$ cat src/rtl/tl_phase_controller.sv
// Traffic-light phase sequencer with operator-editable phase durations.
// Drives the one-hot phase strobes and counter control, holds the three
// durations fed back to the phase counter, and reports remaining time.
module tl_phase_controller #(
  parameter int unsigned W       = 7,
  parameter int unsigned T_R_DEF = 3,
  parameter int unsigned T_Y_DEF = 4,
  parameter int unsigned T_G_DEF = 8,
  parameter int unsigned T_MIN   = 1,
  parameter int unsigned T_MAX   = 99
) (
  input  logic         clk,
  input  logic         rst,
  input  logic         r_end,
  input  logic         y_end,
  input  logic         g_end,
  input  logic [W-1:0] count,
  input  logic         mode_btn,
  input  logic         sel_btn,
  input  logic         inc_btn,
  input  logic         dec_btn,
  output logic         fsm_r,
  output logic         fsm_y,
  output logic         fsm_g,
  output logic         set_mode,
  output logic         c_s,
  output logic [W-1:0] time_r,
  output logic [W-1:0] time_y,
  output logic [W-1:0] time_g,
  output logic [1:0]   edit_sel,
  output logic [W-1:0] remaining
);

  localparam logic [W-1:0] T_MIN_W = W'(T_MIN);
  localparam logic [W-1:0] T_MAX_W = W'(T_MAX);

  typedef enum logic [1:0] {
    ST_RED    = 2'd0,
    ST_GREEN  = 2'd1,
    ST_YELLOW = 2'd2,
    ST_SET    = 2'd3
  } state_t;

  state_t       state;
  logic [W-1:0] sel_time;
  logic [W-1:0] edited_time;
  logic [W-1:0] phase_time;
  logic         do_inc;
  logic         do_dec;

  // Simultaneous inc and dec cancel out.
  assign do_inc = inc_btn & ~dec_btn;
  assign do_dec = dec_btn & ~inc_btn;

  // Duration currently addressed by the edit selector.
  always_comb begin
    sel_time = time_g;
    case (edit_sel)
      2'd0:    sel_time = time_r;
      2'd1:    sel_time = time_y;
      default: sel_time = time_g;
    endcase
  end

  // Saturating edit of the selected duration; bounds checked before the step.
  always_comb begin
    edited_time = sel_time;
    if (do_inc && (sel_time < T_MAX_W)) begin
      edited_time = sel_time + W'(1);
    end else if (do_dec && (sel_time > T_MIN_W)) begin
      edited_time = sel_time - W'(1);
    end
  end

  // Phase sequencing, SET-mode editing and registered strobes.
  always_ff @(posedge clk) begin
    if (rst) begin
      state    <= ST_RED;
      fsm_r    <= 1'b1;
      fsm_y    <= 1'b0;
      fsm_g    <= 1'b0;
      set_mode <= 1'b0;
      c_s      <= 1'b0;
      edit_sel <= 2'd0;
      time_r   <= W'(T_R_DEF);
      time_y   <= W'(T_Y_DEF);
      time_g   <= W'(T_G_DEF);
    end else begin
      c_s <= 1'b0;
      if ((state != ST_SET) && mode_btn) begin
        // Entering SET wins over any end pulse in the same cycle.
        state    <= ST_SET;
        set_mode <= 1'b1;
        edit_sel <= 2'd0;
        fsm_r    <= 1'b0;
        fsm_y    <= 1'b0;
        fsm_g    <= 1'b0;
      end else begin
        case (state)
          ST_RED: begin
            if (r_end) begin
              state <= ST_GREEN;
              fsm_r <= 1'b0;
              fsm_g <= 1'b1;
            end
          end
          ST_GREEN: begin
            if (g_end) begin
              state <= ST_YELLOW;
              fsm_g <= 1'b0;
              fsm_y <= 1'b1;
            end
          end
          ST_YELLOW: begin
            if (y_end) begin
              state <= ST_RED;
              fsm_y <= 1'b0;
              fsm_r <= 1'b1;
            end
          end
          ST_SET: begin
            // Edit lands on the old selection before the selector advances.
            case (edit_sel)
              2'd0:    time_r <= edited_time;
              2'd1:    time_y <= edited_time;
              2'd2:    time_g <= edited_time;
              default: ;
            endcase
            if (sel_btn) begin
              edit_sel <= (edit_sel >= 2'd2) ? 2'd0 : edit_sel + 2'd1;
            end
            if (mode_btn) begin
              state    <= ST_RED;
              set_mode <= 1'b0;
              c_s      <= 1'b1;
              fsm_r    <= 1'b1;
            end
          end
        endcase
      end
    end
  end

  // Duration of the active phase; zero while editing.
  always_comb begin
    phase_time = '0;
    case (state)
      ST_RED:    phase_time = time_r;
      ST_GREEN:  phase_time = time_g;
      ST_YELLOW: phase_time = time_y;
      default:   phase_time = '0;
    endcase
  end

  // Remaining cycles for the display, clamped at zero.
  always_comb begin
    remaining = '0;
    if ((state != ST_SET) && (count <= phase_time)) begin
      remaining = phase_time - count;
    end
  end

endmodule

$ cat config.mk
export PLATFORM = ihp-sg13g2
export DESIGN_NAME = tl_phase_controller
export DESIGN_NICKNAME = d
export VERILOG_FILES = /design/src/rtl/tl_phase_controller.sv
export SDC_FILE = /design/constraint.sdc
export NUM_CORES = 1
export LEC_CHECK = 0
export ABC_AREA = 1
export ABC_CLOCK_PERIOD_IN_PS = 4000
export BUFFER_PORTS_ARGS = -buffer_cell sg13g2_buf_2
export CELL_PAD_IN_SITES_DETAIL_PLACEMENT = 0
export CELL_PAD_IN_SITES_GLOBAL_PLACEMENT = 1
export CORE_MARGIN = 25
export CORE_UTILIZATION = 45
export CTS_CLUSTER_DIAMETER = 120
export DETAILED_ROUTE_END_ITERATION = 8
export PLACE_DENSITY_LB_ADDON = 0.15
export SYNTH_ARGS = -nofsm -noshare
export SYNTH_HDL_FRONTEND = slang
export SYNTH_SLANG_ARGS = --single-unit
$ cat constraint.sdc
create_clock -name clk -period 4 [get_ports clk]
set_input_delay 0.4 -clock clk [delete_from_list [all_inputs] [get_ports clk]]
set_output_delay 0.4 -clock clk [all_outputs]
set_load 0.01 [all_outputs]
==> metrics.md, run 1 <==
| Metric | Value |
|---|---|
| DR WL/cell | 22.6 um |
| CP Class | reg2out |
| Fin crit share | 0.568 |
| IO buf count | 50 |
| Most numerous cell on the critical path | nand2_1 |
| Internal reg-to-reg setup slack | 2.28 ns |
| Net Sw Frac | 0.230 |
| Cts repair resizes | 0 |
| First-pass DRT Iterations | 4 |
| Hold Startpoint | fsm_y$_SDFFE_PP0P_ |
| Hold endpoint | fsm_y$_SDFFE_PP0P_ |
| PD cells | 162 nW/um^2 |
| Total core area | 7720 um^2 |
| GRT Util Overall | 0.0602 |
| Max-fanout violation count | 0 |
| Height of the die | 139 um |
| Leakage Power | 223 nW |
| I/O pins | 51 |
| Critical path's top delay family | simple AND/OR/NAND/NOR gates |
| Syn Area/Cell | 13.2 um^2 |
| Final wirelength | 8270 um |
| Initial Utilization | 0.466 |
| Setup violators final | 0 |
| Setup TNS | 0 ns |
| Max Cap Violations | 0 |
| R2r endpoint | time_r[6]$_SDFFE_PP0P_ |
| Synth top cells by count | nand2_1 (52), a21oi_1 (34), o21ai_1 (32) |
| Mapped cell area | 3600 um^2 |
| YS warnings | 1 |
| Cell count of the worst hold path | 2 |
| Share of layout cells above drive strength 1 | 0.199 |
| Worst vdd ir | 1.89 mV |
| N_taps | 0 |
| 1st-iter DRT viols | 136 |
| Seq cells post-synth | 30 |
| Worst Path Max Fanout | 7 |
| NetSw | 165 uW |
| Total setup buffers inserted after CTS | 0 |
| RSZ-0062 raised after global routing | false |
| Number of remaining DRC errors | 0 |
| Status | completed |
| CTS root buffer | buf_4 |
| Drt via density | 5.39 |
| Final Non-Filler Cells | 366 |
| CTS tree | built |
| CP Data Required Time | 3.60 ns |
| CP max-delay cell | dfrbpq_1 |
| Worst hold-check path type | reg2reg |
| Power Internal | 551 uW |
| Min cycle time layout | 2.27 ns |
| CP max stage delay | 0.28 ns |
| Die X | 139 um |
| Clock share of power | 0.226 |
| Crit path buffers/inverters | 3 |
| Placed insts | 355 |
| Worst Reg-to-Reg Cells | 12 |
| Vias in the first global route | 2061 |
| Critical path capture point type | output port |
| Slew Limit Headroom | 0.870 |
| R2r startpoint | edit_sel[1]$_SDFFE_PP0P_ |
| RD Place Congestion | 0.519 |
| Main synth FF type | dfrbpq_1 |
| Combinational power share | 0.179 |
| Die area | 19400 um^2 |
| ANT cells | 0 |
| Count leader, synth | nand2_1 |
| Synth area leader | dfrbpq_1 |
| Largest net degree at the start of global routing | 9 |
| Worst-path clk slew | 0.04 ns |
| First-pass GRT wire length | 12900 um |
| Pins Over Slew Limit | 0 |
| Vias after detailed routing | 1973 |
| CP startpoint kind | register |
| H-tree depth | 3 |
| Antenna-violating nets left | 0 |
| Worst-skew pair later-pin latency | 0.23 ns |
| Seq/Total Area, Yosys | 0.408 |
| Worst slew pin tran | 0.327 ns |
| Grt total ovfl | 0 |
| Row cnt | 23 |
| Gate Count Post-Synth | 273 |
| Flop pwr share | 0.595 |
| Initial antenna violation count | 0 |
| CTS sink cnt | 30 |
| Layout Nets | 382 |
| Layout area overhead | 22.5% |
| Clk_skew | 0.00444 ns |
| Largest cells by area after synthesis | dfrbpq_1 (41%), nand2_1 (10%), a21oi_1 (8.6%), o21ai_1 (8.1%), xnor2_1 (5.6%) |
| CP Data Arrival Time | 1.87 ns |
| CP Cell Sequence | inv_4 -> nor2_2 -> inv_1 -> nor2_1 -> nor3_1 -> o21ai_1 -> nand2_1 -> nand2_1 -> nand2_1 -> nand2_1 -> nand2_1 -> nand2_1 -> nand2_2 -> nand2_1 -> nand2_2 -> a21oi_1 -> buf_2 |
| Synth top area share | 0.408 |
| DP HPWL | 6770 um |
| Num CTS Buffers | 9 |
| Clock Path Buffers | 2 |
| Number of distinct library cells after synthesis | 28 |
| Hold bufs inserted after CTS | 0 |
| Maximum clock rate | 440 MHz |
| Endpoints failing hold | 0 |
layout make-up:
cell class / instances / area, um^2
clock inverters: 2 / 10.9
clock buffers: 9 / 131
repair buffers: 59 / 519
multi-input cells: 205 / 1890
flip-flops and latches: 30 / 1470
tie cells: 30 / 218
inverters: 31 / 176
fillers: 455 / 3310
worst max path at each step:
stage,from,to,slack (ns),cells after the start
after floorplan,state[1]$_SDFFE_PP0P_,remaining[0],2.28,16
after global placement,state[1]$_SDFFE_PP0P_,remaining[2],2.03,17
after detailed placement,state[1]$_SDFFE_PP0P_,remaining[4],1.98,17
after CTS,state[1]$_SDFFE_PP0P_,remaining[4],1.72,17
after global routing,state[1]$_SDFFE_PP0P_,remaining[1],1.47,17
final,state[1]$_SDFFE_PP0P_,remaining[4],1.73,17
metrics by stage:
step | utilization | hold slack (ns) | area [um^2] | setup WS (ns) | total power [mW]
3_5_place_dp | 0.553 | 0.296 | 4270 | 1.98 | 0.557
6_report | 0.571 | 0.305 | 4410 | 1.73 | 0.715
3_3_place_gp | 0.553 | 0.291 | 4270 | 2.03 | 0.557
5_1_grt | 0.571 | 0.318 | 4410 | 1.47 | 0.751
2_1_floorplan | - | 0.300 | 3810 | 2.28 | 0.518
4_1_cts | 0.571 | 0.306 | 4410 | 1.72 | 0.719
power by group through the flow:
| stage | Sequential [mW] | Clock (mW) | Combinational, mW |
|---|---|---|---|
| after floorplan | 0.430 | 0 | 0.0884 |
| after global placement | 0.430 | 0 | 0.127 |
| after detailed placement | 0.430 | 0 | 0.127 |
| after CTS | 0.426 | 0.166 | 0.128 |
| after global routing | 0.427 | 0.182 | 0.143 |
| final | 0.426 | 0.162 | 0.128 |
cell families (layout without fill, tap and decap cells):
family	Yosys count	count (layout)	share of synthesized area
xor gates and xnor gates	15	15	0.0605
and+or+nand+nor	116	116	0.268
DFF	30	30	0.408
AOI/OAI and AO/OA	74	74	0.196
other	1	30	0.00202
buffers and inverters	37	101	0.0655
registers in the layout, summed over array words and instances, names as in the netlist:
name and count:
set_mode 1, state 2, fsm_y 1, time_g 7, time_y 7, c_s 1
fsm_r 1, edit_sel 2, time_r 7, fsm_g 1
layout by cell type (no fill, tap or decap), types with 5 or more instances in the layout:
cell type	n
nor2_1	12
tiehi	30
dfrbpq_1	30
buf_2	50
nor2_2	5
nand3_1	16
nand2b_1	6
a21oi_1	34
xnor2_1	14
buf_4	9
buf_1	9
nor2b_1	5
o21ai_1	32
nand2_1	52
inv_1	31
nor3_1	9
per-layer routing:
metal	wire length [um]	GRT usage	part of all wire
Metal5	0	0	0
Metal3	3830	0.102	0.46
Metal2	4390	0.143	0.53
Metal4	54	0	0.0065
worst register-to-register path: stages, from the launching register on:
cell,delay (ns)
dfrbpq_1,0.23
nor2_2,0.06
buf_1,0.17
a21oi_2,0.09
o21ai_1,0.15
nand2b_1,0.14
nor2_1,0.11
nand4_1,0.15
nand2b_1,0.14
nor3_1,0.11
nor2_1,0.09
nor3_1,0.11
nor2_1,0.06
Power figures use the tool's default switching activity.
==> run 2: changes to the inputs <==
--- a/config.mk
+++ b/config.mk
@@ -6,12 +6,12 @@
 export NUM_CORES = 1
 export LEC_CHECK = 0
 export ABC_AREA = 1
-export ABC_CLOCK_PERIOD_IN_PS = 4000
+export ABC_CLOCK_PERIOD_IN_PS = 1990
 export BUFFER_PORTS_ARGS = -buffer_cell sg13g2_buf_2
 export CELL_PAD_IN_SITES_DETAIL_PLACEMENT = 0
 export CELL_PAD_IN_SITES_GLOBAL_PLACEMENT = 1
 export CORE_MARGIN = 25
-export CORE_UTILIZATION = 45
+export CORE_UTILIZATION = 37
 export CTS_CLUSTER_DIAMETER = 120
 export DETAILED_ROUTE_END_ITERATION = 8
 export PLACE_DENSITY_LB_ADDON = 0.15
==> constraint.sdc (replaced) <==
create_clock -name clk -period 1.99 [get_ports clk]
set_input_delay 0.199 -clock clk [delete_from_list [all_inputs] [get_ports clk]]
set_output_delay 0.199 -clock clk [all_outputs]
set_load 0.01 [all_outputs]
==> run 2 against run 1 <==
Clock power is 100% higher; highest routed layer is now Metal5; clock skew is 0.0088 ns higher; routed wire length is 12% higher.
==> metrics.md, run 2 (same netlist as run 1, synthesis figures left out) <==
| Metric | Value |
|---|---|
| Filler cells | 608 (+34%) |
| Share of layout cells above drive strength 1 | 0.240 (+0.0401) |
| Initial antenna violation count | 0 (unchanged) |
| Critical path capture point type | output port |
| R2r endpoint | time_r[6]$_SDFFE_PP0P_ |
| Number of remaining DRC errors | 0 (unchanged) |
| Min cycle time layout | 1.87 ns |
| Total core area | 9250 um^2 (+20%) |
| Net Sw Frac | 0.242 (+0.0120) |
| Worst vdd ir | 3.31 mV (+75%) |
| CTS tree | built |
| Most common cell after layout, fill and taps aside | buf_2 |
| Worst setup path startpoint | state[1]$_SDFFE_PP0P_ |
| 1st-iter DRT viols | 92 (-32%) |
| Hold Startpoint | r_end |
| ANT cells | 0 (unchanged) |
| Max-fanout violation count | 0 (unchanged) |
| Die area | 22100 um^2 (+14%) |
| H-tree depth | 3 (unchanged) |
| CP max-delay cell | dfrbpq_2 |
| Largest net degree at the start of global routing | 9 (unchanged) |
| CP startpoint kind | register |
| Critical path's top delay family | simple AND/OR/NAND/NOR gates |
| DR WL/cell | 24.0 um (+6.4%) |
| Routing usage on Metal2 | 0.139 (-0.00406) |
| Maximum clock rate | 533 MHz |
| Clock Path Buffers | 2 (unchanged) |
| Slew Limit Headroom | 0.875 (+0.00493) |
| Row cnt | 25 (+8.7%) |
| Worst Reg-to-Reg Cells | 13 (+1) |
| Hold endpoint | fsm_g$_SDFFE_PP0P_ |
| Die X | 149 um (+6.6%) |
| Worst hold-check path type | in2reg |
| CP Data Required Time | 1.79 ns (-1.81 ns) |
| Clk_skew | 0.0132 ns (+0.00876 ns) |
| Placed insts | 355 (unchanged) |
| Grt total ovfl | 0 (unchanged) |
| PD cells | 324 nW/um^2 (+100%) |
| CP max stage delay | 0.23 ns (-0.05 ns) |
| Height of the die | 149 um (+6.6%) |
| Drt via density | 5.47 (+1.5%) |
| Initial Utilization | 0.389 (-0.0773) |
| I/O pins | 51 (unchanged) |
| Max Cap Violations | 0 (unchanged) |
| Flop pwr share | 0.572 (-0.023) |
| GRT Util Overall | 0.0567 (-0.00352) |
| RD Place Congestion | 0.522 (+0.46%) |
| CP Cell Sequence | inv_4 -> nor2_2 -> buf_2 -> nand2_1 -> nand3_1 -> xnor2_1 -> nand2_1 -> nand2_2 -> nand2_2 -> nand2_2 -> nand2_2 -> nand2_2 -> nand2_2 -> nand2_2 -> nand2_2 -> a21oi_2 -> buf_2 |
| Pins Over Slew Limit | 0 (unchanged) |
| CTS root buffer | buf_4 |
| First-pass DRT Iterations | 4 (unchanged) |
| Cell count of the worst hold path | 3 (+1) |
| Leakage Power | 300 nW (+34%) |
| Layout area overhead | 28.5% |
| Internal reg-to-reg setup slack | 0.32 ns (-1.96 ns) |
| Global routing usage on Metal3 | 0.0926 (-0.00923) |
| N_taps | 0 (unchanged) |
| Fin crit share | 0.942 |
| Final Non-Filler Cells | 384 (+4.9%) |
| R2r startpoint | edit_sel[1]$_SDFFE_PP0P_ |
| Hold bufs inserted after CTS | 0 (unchanged) |
| Worst slew pin tran | 0.314 ns (-0.0124 ns) |
| Endpoints failing hold | 0 (unchanged) |
| CP Data Arrival Time | 1.68 ns (-0.19 ns) |
| Crit path buffers/inverters | 3 (unchanged) |
| Status | completed |
| Worst-path clk slew | 0.04 ns (about the same) |
| Num CTS Buffers | 9 (unchanged) |
| Clock share of power | 0.220 (-0.006) |
| Vias after detailed routing | 2102 (+6.5%) |
| GRT Metal4 Usage | 0 (unchanged) |
| Finished Cell Area | 4630 um^2 (+4.9%) |
| Vias in the first global route | 2053 (-0.39%) |
| Final Core Density | 0.500 (-0.0713) |
| Setup violators final | 0 (unchanged) |
| Most Crowded Layer GR | Metal2 |
| Worst-skew pair later-pin latency | 0.23 ns (about the same) |
| CP Class | reg2out |
| Post-DP Area | 4270 um^2 (unchanged) |
| CTS sink cnt | 30 (unchanged) |
| IO buf count | 50 (unchanged) |
| DP HPWL | 7140 um (+5.5%) |
| Most numerous cell on the critical path | nand2_2 |
| Worst Path Max Fanout | 6 (-1) |
| NetSw | 363 uW (+120%) |
| Biggest registers after layout | time_g x7, time_r x7, time_y x7 |
| Hold_ws | 0.188 ns (-0.117 ns) |
| Final wirelength | 9240 um (+12%) |
| Combinational power share | 0.208 (+0.029) |
| Commonest non-fill, non-tap cells in the layout | buf_2 (52), nand2_1 (45), o21ai_1 (32), inv_1 (31), tiehi (30) |
| Layout Nets | 400 (+4.7%) |
| Power Internal | 1.14 mW (+110%) |
| First-pass GRT wire length | 13500 um (+4.7%) |
| Antenna-violating nets left | 0 (unchanged) |
-- run 2: tightest hold or removal path, cell delays in order --
cell and delay, ns:
buf_2 0.07, nand2_1 0.04, a21oi_1 0.06
-- run 2: how the worst max path moves through the flow --
stage / slack (ns) / to / cells past startpoint
2_1_floorplan: 0.47 / remaining[0] / 16
3_3_place_gp: 0.17 / remaining[4] / 17
3_5_place_dp: 0.13 / remaining[4] / 17
4_1_cts: 0.008 / remaining[4] / 16
5_1_grt: -0.08 / remaining[4] / 17
6_report: 0.12 / remaining[4] / 17
-- run 2: per-stage QoR --
step           worst slack, ns  total power, mW  TNS, ns
3_5_place_dp             0.126             1.13        0
2_1_floorplan            0.473             1.04        0
4_1_cts                0.00799             1.46        0
3_3_place_gp             0.172             1.13        0
5_1_grt                -0.0793             1.58   -0.439
6_report                 0.115             1.50        0
-- run 2: timing repair --
item	4_1_cts	5_1_grt
setup buffers	2	16
pin swaps	1	8
resized for setup	2	18
cloned	0	0
endpoints found under the setup margin	6	7
-- run 2: area by class of cell --
| type | instances | area [um^2] | share of cell area |
|---|---|---|---|
| clock inverter | 2 | 10.9 | 0.00235 |
| timing repair buffer | 77 | 670 | 0.145 |
| inverter | 31 | 176 | 0.0380 |
| multi-input combinational | 205 | 1950 | 0.421 |
| tie | 30 | 218 | 0.0471 |
| sequential | 30 | 1470 | 0.318 |
| clock buffer | 9 | 131 | 0.0282 |
-- run 2: power by group through the flow --
stage                     Combinational, mW  Clock [mW]  Sequential (mW)
after floorplan                       0.178           0            0.864
after global placement                0.259           0            0.866
after detailed placement              0.260           0            0.866
after CTS                             0.263       0.340            0.858
after global routing                  0.345       0.370            0.860
final                                 0.312       0.330            0.858
-- run 2: routing by layer --
| layer | share of wire | wire [um] |
|---|---|---|
| Metal2 | 0.52 | 4840 |
| Metal3 | 0.46 | 4260 |
| Metal4 | 0.014 | 126 |
| Metal5 | 0.00076 | 7 |
==> run 3: changes to the inputs <==
--- a/config.mk
+++ b/config.mk
@@ -10,6 +10,7 @@
 export BUFFER_PORTS_ARGS = -buffer_cell sg13g2_buf_2
 export CELL_PAD_IN_SITES_DETAIL_PLACEMENT = 0
 export CELL_PAD_IN_SITES_GLOBAL_PLACEMENT = 1
+export CORE_ASPECT_RATIO = 0.7
 export CORE_MARGIN = 25
 export CORE_UTILIZATION = 37
 export CTS_CLUSTER_DIAMETER = 120
==> run 3 against run 2 <==
Die area grew 0.71%; critical path depth is the same; flip-flop and latch count is the same; via count shrank 2.5%; routed wire length grew 0.16%; utilization shrank 0.84 points; clock power shrank 2%; global-route usage grew 0.086 points; setup slack gained 0.0023 ns; critical path type unchanged; critical endpoint is now remaining[5]; largest cell class unchanged.
==> metrics.md, run 3 (same netlist as run 1, synthesis figures left out) <==
| Metric | Value |
|---|---|
| Row cnt | 21 (-16%) |
| Clock Path Buffers | 2 (unchanged) |
| Commonest non-fill, non-tap cells in the layout | buf_2 (54), nand2_1 (45), o21ai_1 (32), tiehi (30), inv_1 (29) |
| Layout Nets | 393 (-1.8%) |
| Initial Utilization | 0.387 (-0.00182) |
| Endpoints failing hold | 0 (unchanged) |
| CP startpoint kind | register |
| Final wirelength | 9250 um (+0.16%) |
| Leakage Power | 309 nW (+3.1%) |
| CTS sink cnt | 30 (unchanged) |
| Worst hold-check path type | in2reg |
| Total area of sequential cells | 1470 um^2 (unchanged) |
| Clk_skew | 0.00589 ns (-0.00731 ns) |
| Worst Reg-to-Reg Cells | 13 (unchanged) |
| ANT cells | 0 (unchanged) |
| Worst Path Max Fanout | 6 (unchanged) |
| Layout area overhead | 27.0% |
| CP Data Required Time | 1.79 ns (about the same) |
| Antenna-violating nets left | 0 (unchanged) |
| 1st-iter DRT viols | 104 (+13%) |
| Drt via density | 5.44 (-0.71%) |
| Vias after detailed routing | 2049 (-2.5%) |
| Final Core Density | 0.492 (-0.00839) |
| CTS tree | built |
| RSZ-0062 raised after global routing | true |
| Max-fanout violation count | 0 (unchanged) |
| Cell count of the worst hold path | 3 (unchanged) |
| Height of the die | 133 um (-11%) |
| First-pass GRT wire length | 14100 um (+3.8%) |
| R2r startpoint | edit_sel[1]$_SDFFE_PP0P_ |
| Internal reg-to-reg setup slack | 0.26 ns (-0.06 ns) |
| Pins Over Slew Limit | 0 (unchanged) |
| Biggest registers after layout | time_g x7, time_r x7, time_y x7 |
| Setup WS post-layout | 0.118 ns (+0.00234 ns) |
| Largest net degree at the start of global routing | 9 (unchanged) |
| First-pass DRT Iterations | 4 (unchanged) |
| Slew Limit Headroom | 0.897 (+0.0219) |
| Multi-input logic area | 1950 um^2 (+0.19%) |
| Initial antenna violation count | 0 (unchanged) |
| H-tree depth | 3 (unchanged) |
| Maximum clock rate | 534 MHz (+0.13%) |
| Status | completed |
| R2r endpoint | time_r[5]$_SDFFE_PP0P_ |
| N_taps | 0 (unchanged) |
| DR WL/cell | 24.5 um (+2.0%) |
| Filler cells | 594 (-2.3%) |
| IO buf count | 50 (unchanged) |
| Num CTS Buffers | 9 (unchanged) |
| Post-DP Area | 4280 um^2 (+0.34%) |
| Worst vdd ir | 3.20 mV (-3.3%) |
| Total core area | 9300 um^2 (+0.47%) |
| Worst slew pin tran | 0.259 ns (-0.0549 ns) |
| GRT Util Overall | 0.0575 (+0.000863) |
| Setup violators final | 0 (unchanged) |
| Vias in the first global route | 2138 (+4.1%) |
| PD cells | 324 nW/um^2 (-0.17%) |
| I/O pins | 51 (unchanged) |
| Die area | 22200 um^2 (+0.71%) |
| CTS root buffer | buf_4 |
| Crit path capture | remaining[5] |
| Worst setup path startpoint | state[1]$_SDFFE_PP0P_ |
| Share of layout cells above drive strength 1 | 0.255 (+0.0151) |
| Grt total ovfl | 0 (unchanged) |
| Worst-skew pair later-pin latency | 0.23 ns (about the same) |
| Most common cell after layout, fill and taps aside | buf_2 |
| Critical path capture point type | output port |
| Hold_ws | 0.181 ns (-0.00665 ns) |
| CP Data Arrival Time | 1.67 ns (about the same) |
| Max Cap Violations | 0 (unchanged) |
| Hold Startpoint | r_end |
| Worst-path clk slew | 0.04 ns (about the same) |
| Setup slack after placement | 0.197 ns (+0.0708 ns) |
| Finished Cell Area | 4570 um^2 (-1.2%) |
| Min cycle time layout | 1.87 ns (-0.00234 ns) |
| Number of remaining DRC errors | 0 (unchanged) |
| Hold bufs inserted after CTS | 0 (unchanged) |
| Die X | 168 um (+13%) |
| Fin crit share | 0.941 (-0.00118) |
| DP HPWL | 7400 um (+3.6%) |
| RD Place Congestion | 0.516 (-1.1%) |
| CP Class | reg2out |
run 3: timing repair:
action                     CTS  global route
pin swaps                    1             9
gates resized for setup      1            21
gates cloned                 0             0
setup buffers                3             6
setup endpoints to repair    6             7
hold endpoints to repair     0             0
run 3: final cells by class:
type / instances / area share
inverter: 31 / 0.0393
clock inverter: 2 / 0.00238
multi-input combinational: 205 / 0.427
tie: 30 / 0.0476
timing repair buffer: 70 / 0.133
clock buffer: 9 / 0.0286
sequential: 30 / 0.322
run 3: critical path, stage by stage (launching register included):
cell      delay (ns)
dfrbpq_2        0.22
inv_4           0.04
buf_2           0.08
nand3_1         0.08
nand3_1         0.09
nor2b_2         0.05
o21ai_1         0.14
nand2_1         0.10
nand2_2         0.05
nand2_2         0.05
nand2_2         0.05
nand2_2         0.05
nand2_2         0.05
nand2_2         0.06
nand2_2         0.04
nand2_2         0.12
a21oi_2         0.08
buf_2           0.09
run 3: how the worst min path moves through the flow:
stage	to	slack, ns
2_1_floorplan	fsm_y$_SDFFE_PP0P_	0.30
3_3_place_gp	fsm_y$_SDFFE_PP0P_	0.29
3_5_place_dp	fsm_y$_SDFFE_PP0P_	0.29
4_1_cts	fsm_g$_SDFFE_PP0P_	0.17
5_1_grt	fsm_g$_SDFFE_PP0P_	0.17
6_report	fsm_g$_SDFFE_PP0P_	0.18
run 3: per-stage QoR:
step	power (mW)	setup TNS, ns	instances
detailed placement	1.13	0	357
floorplan	1.04	0	302
CTS	1.46	0	371
finish	1.48	0	377
global route	1.55	-0.158	377
global placement	1.13	0	357
run 3: layer usage:
metal   global-route usage  vias to the layer above  routed length, um
Metal4                   0                        0                 34
Metal3               0.115                       10               5040
Metal5                   0                        -                  0
Metal2               0.115                      929               4170
Metal1                   -                     1110                  -
run 3: report_power, final:
group | switching, mW | internal [mW] | total (mW)
sequential | 0.0207 | 0.838 | 0.859
combinational | 0.178 | 0.118 | 0.296
clock | 0.156 | 0.168 | 0.325
total | 0.355 | 1.12 | 1.48
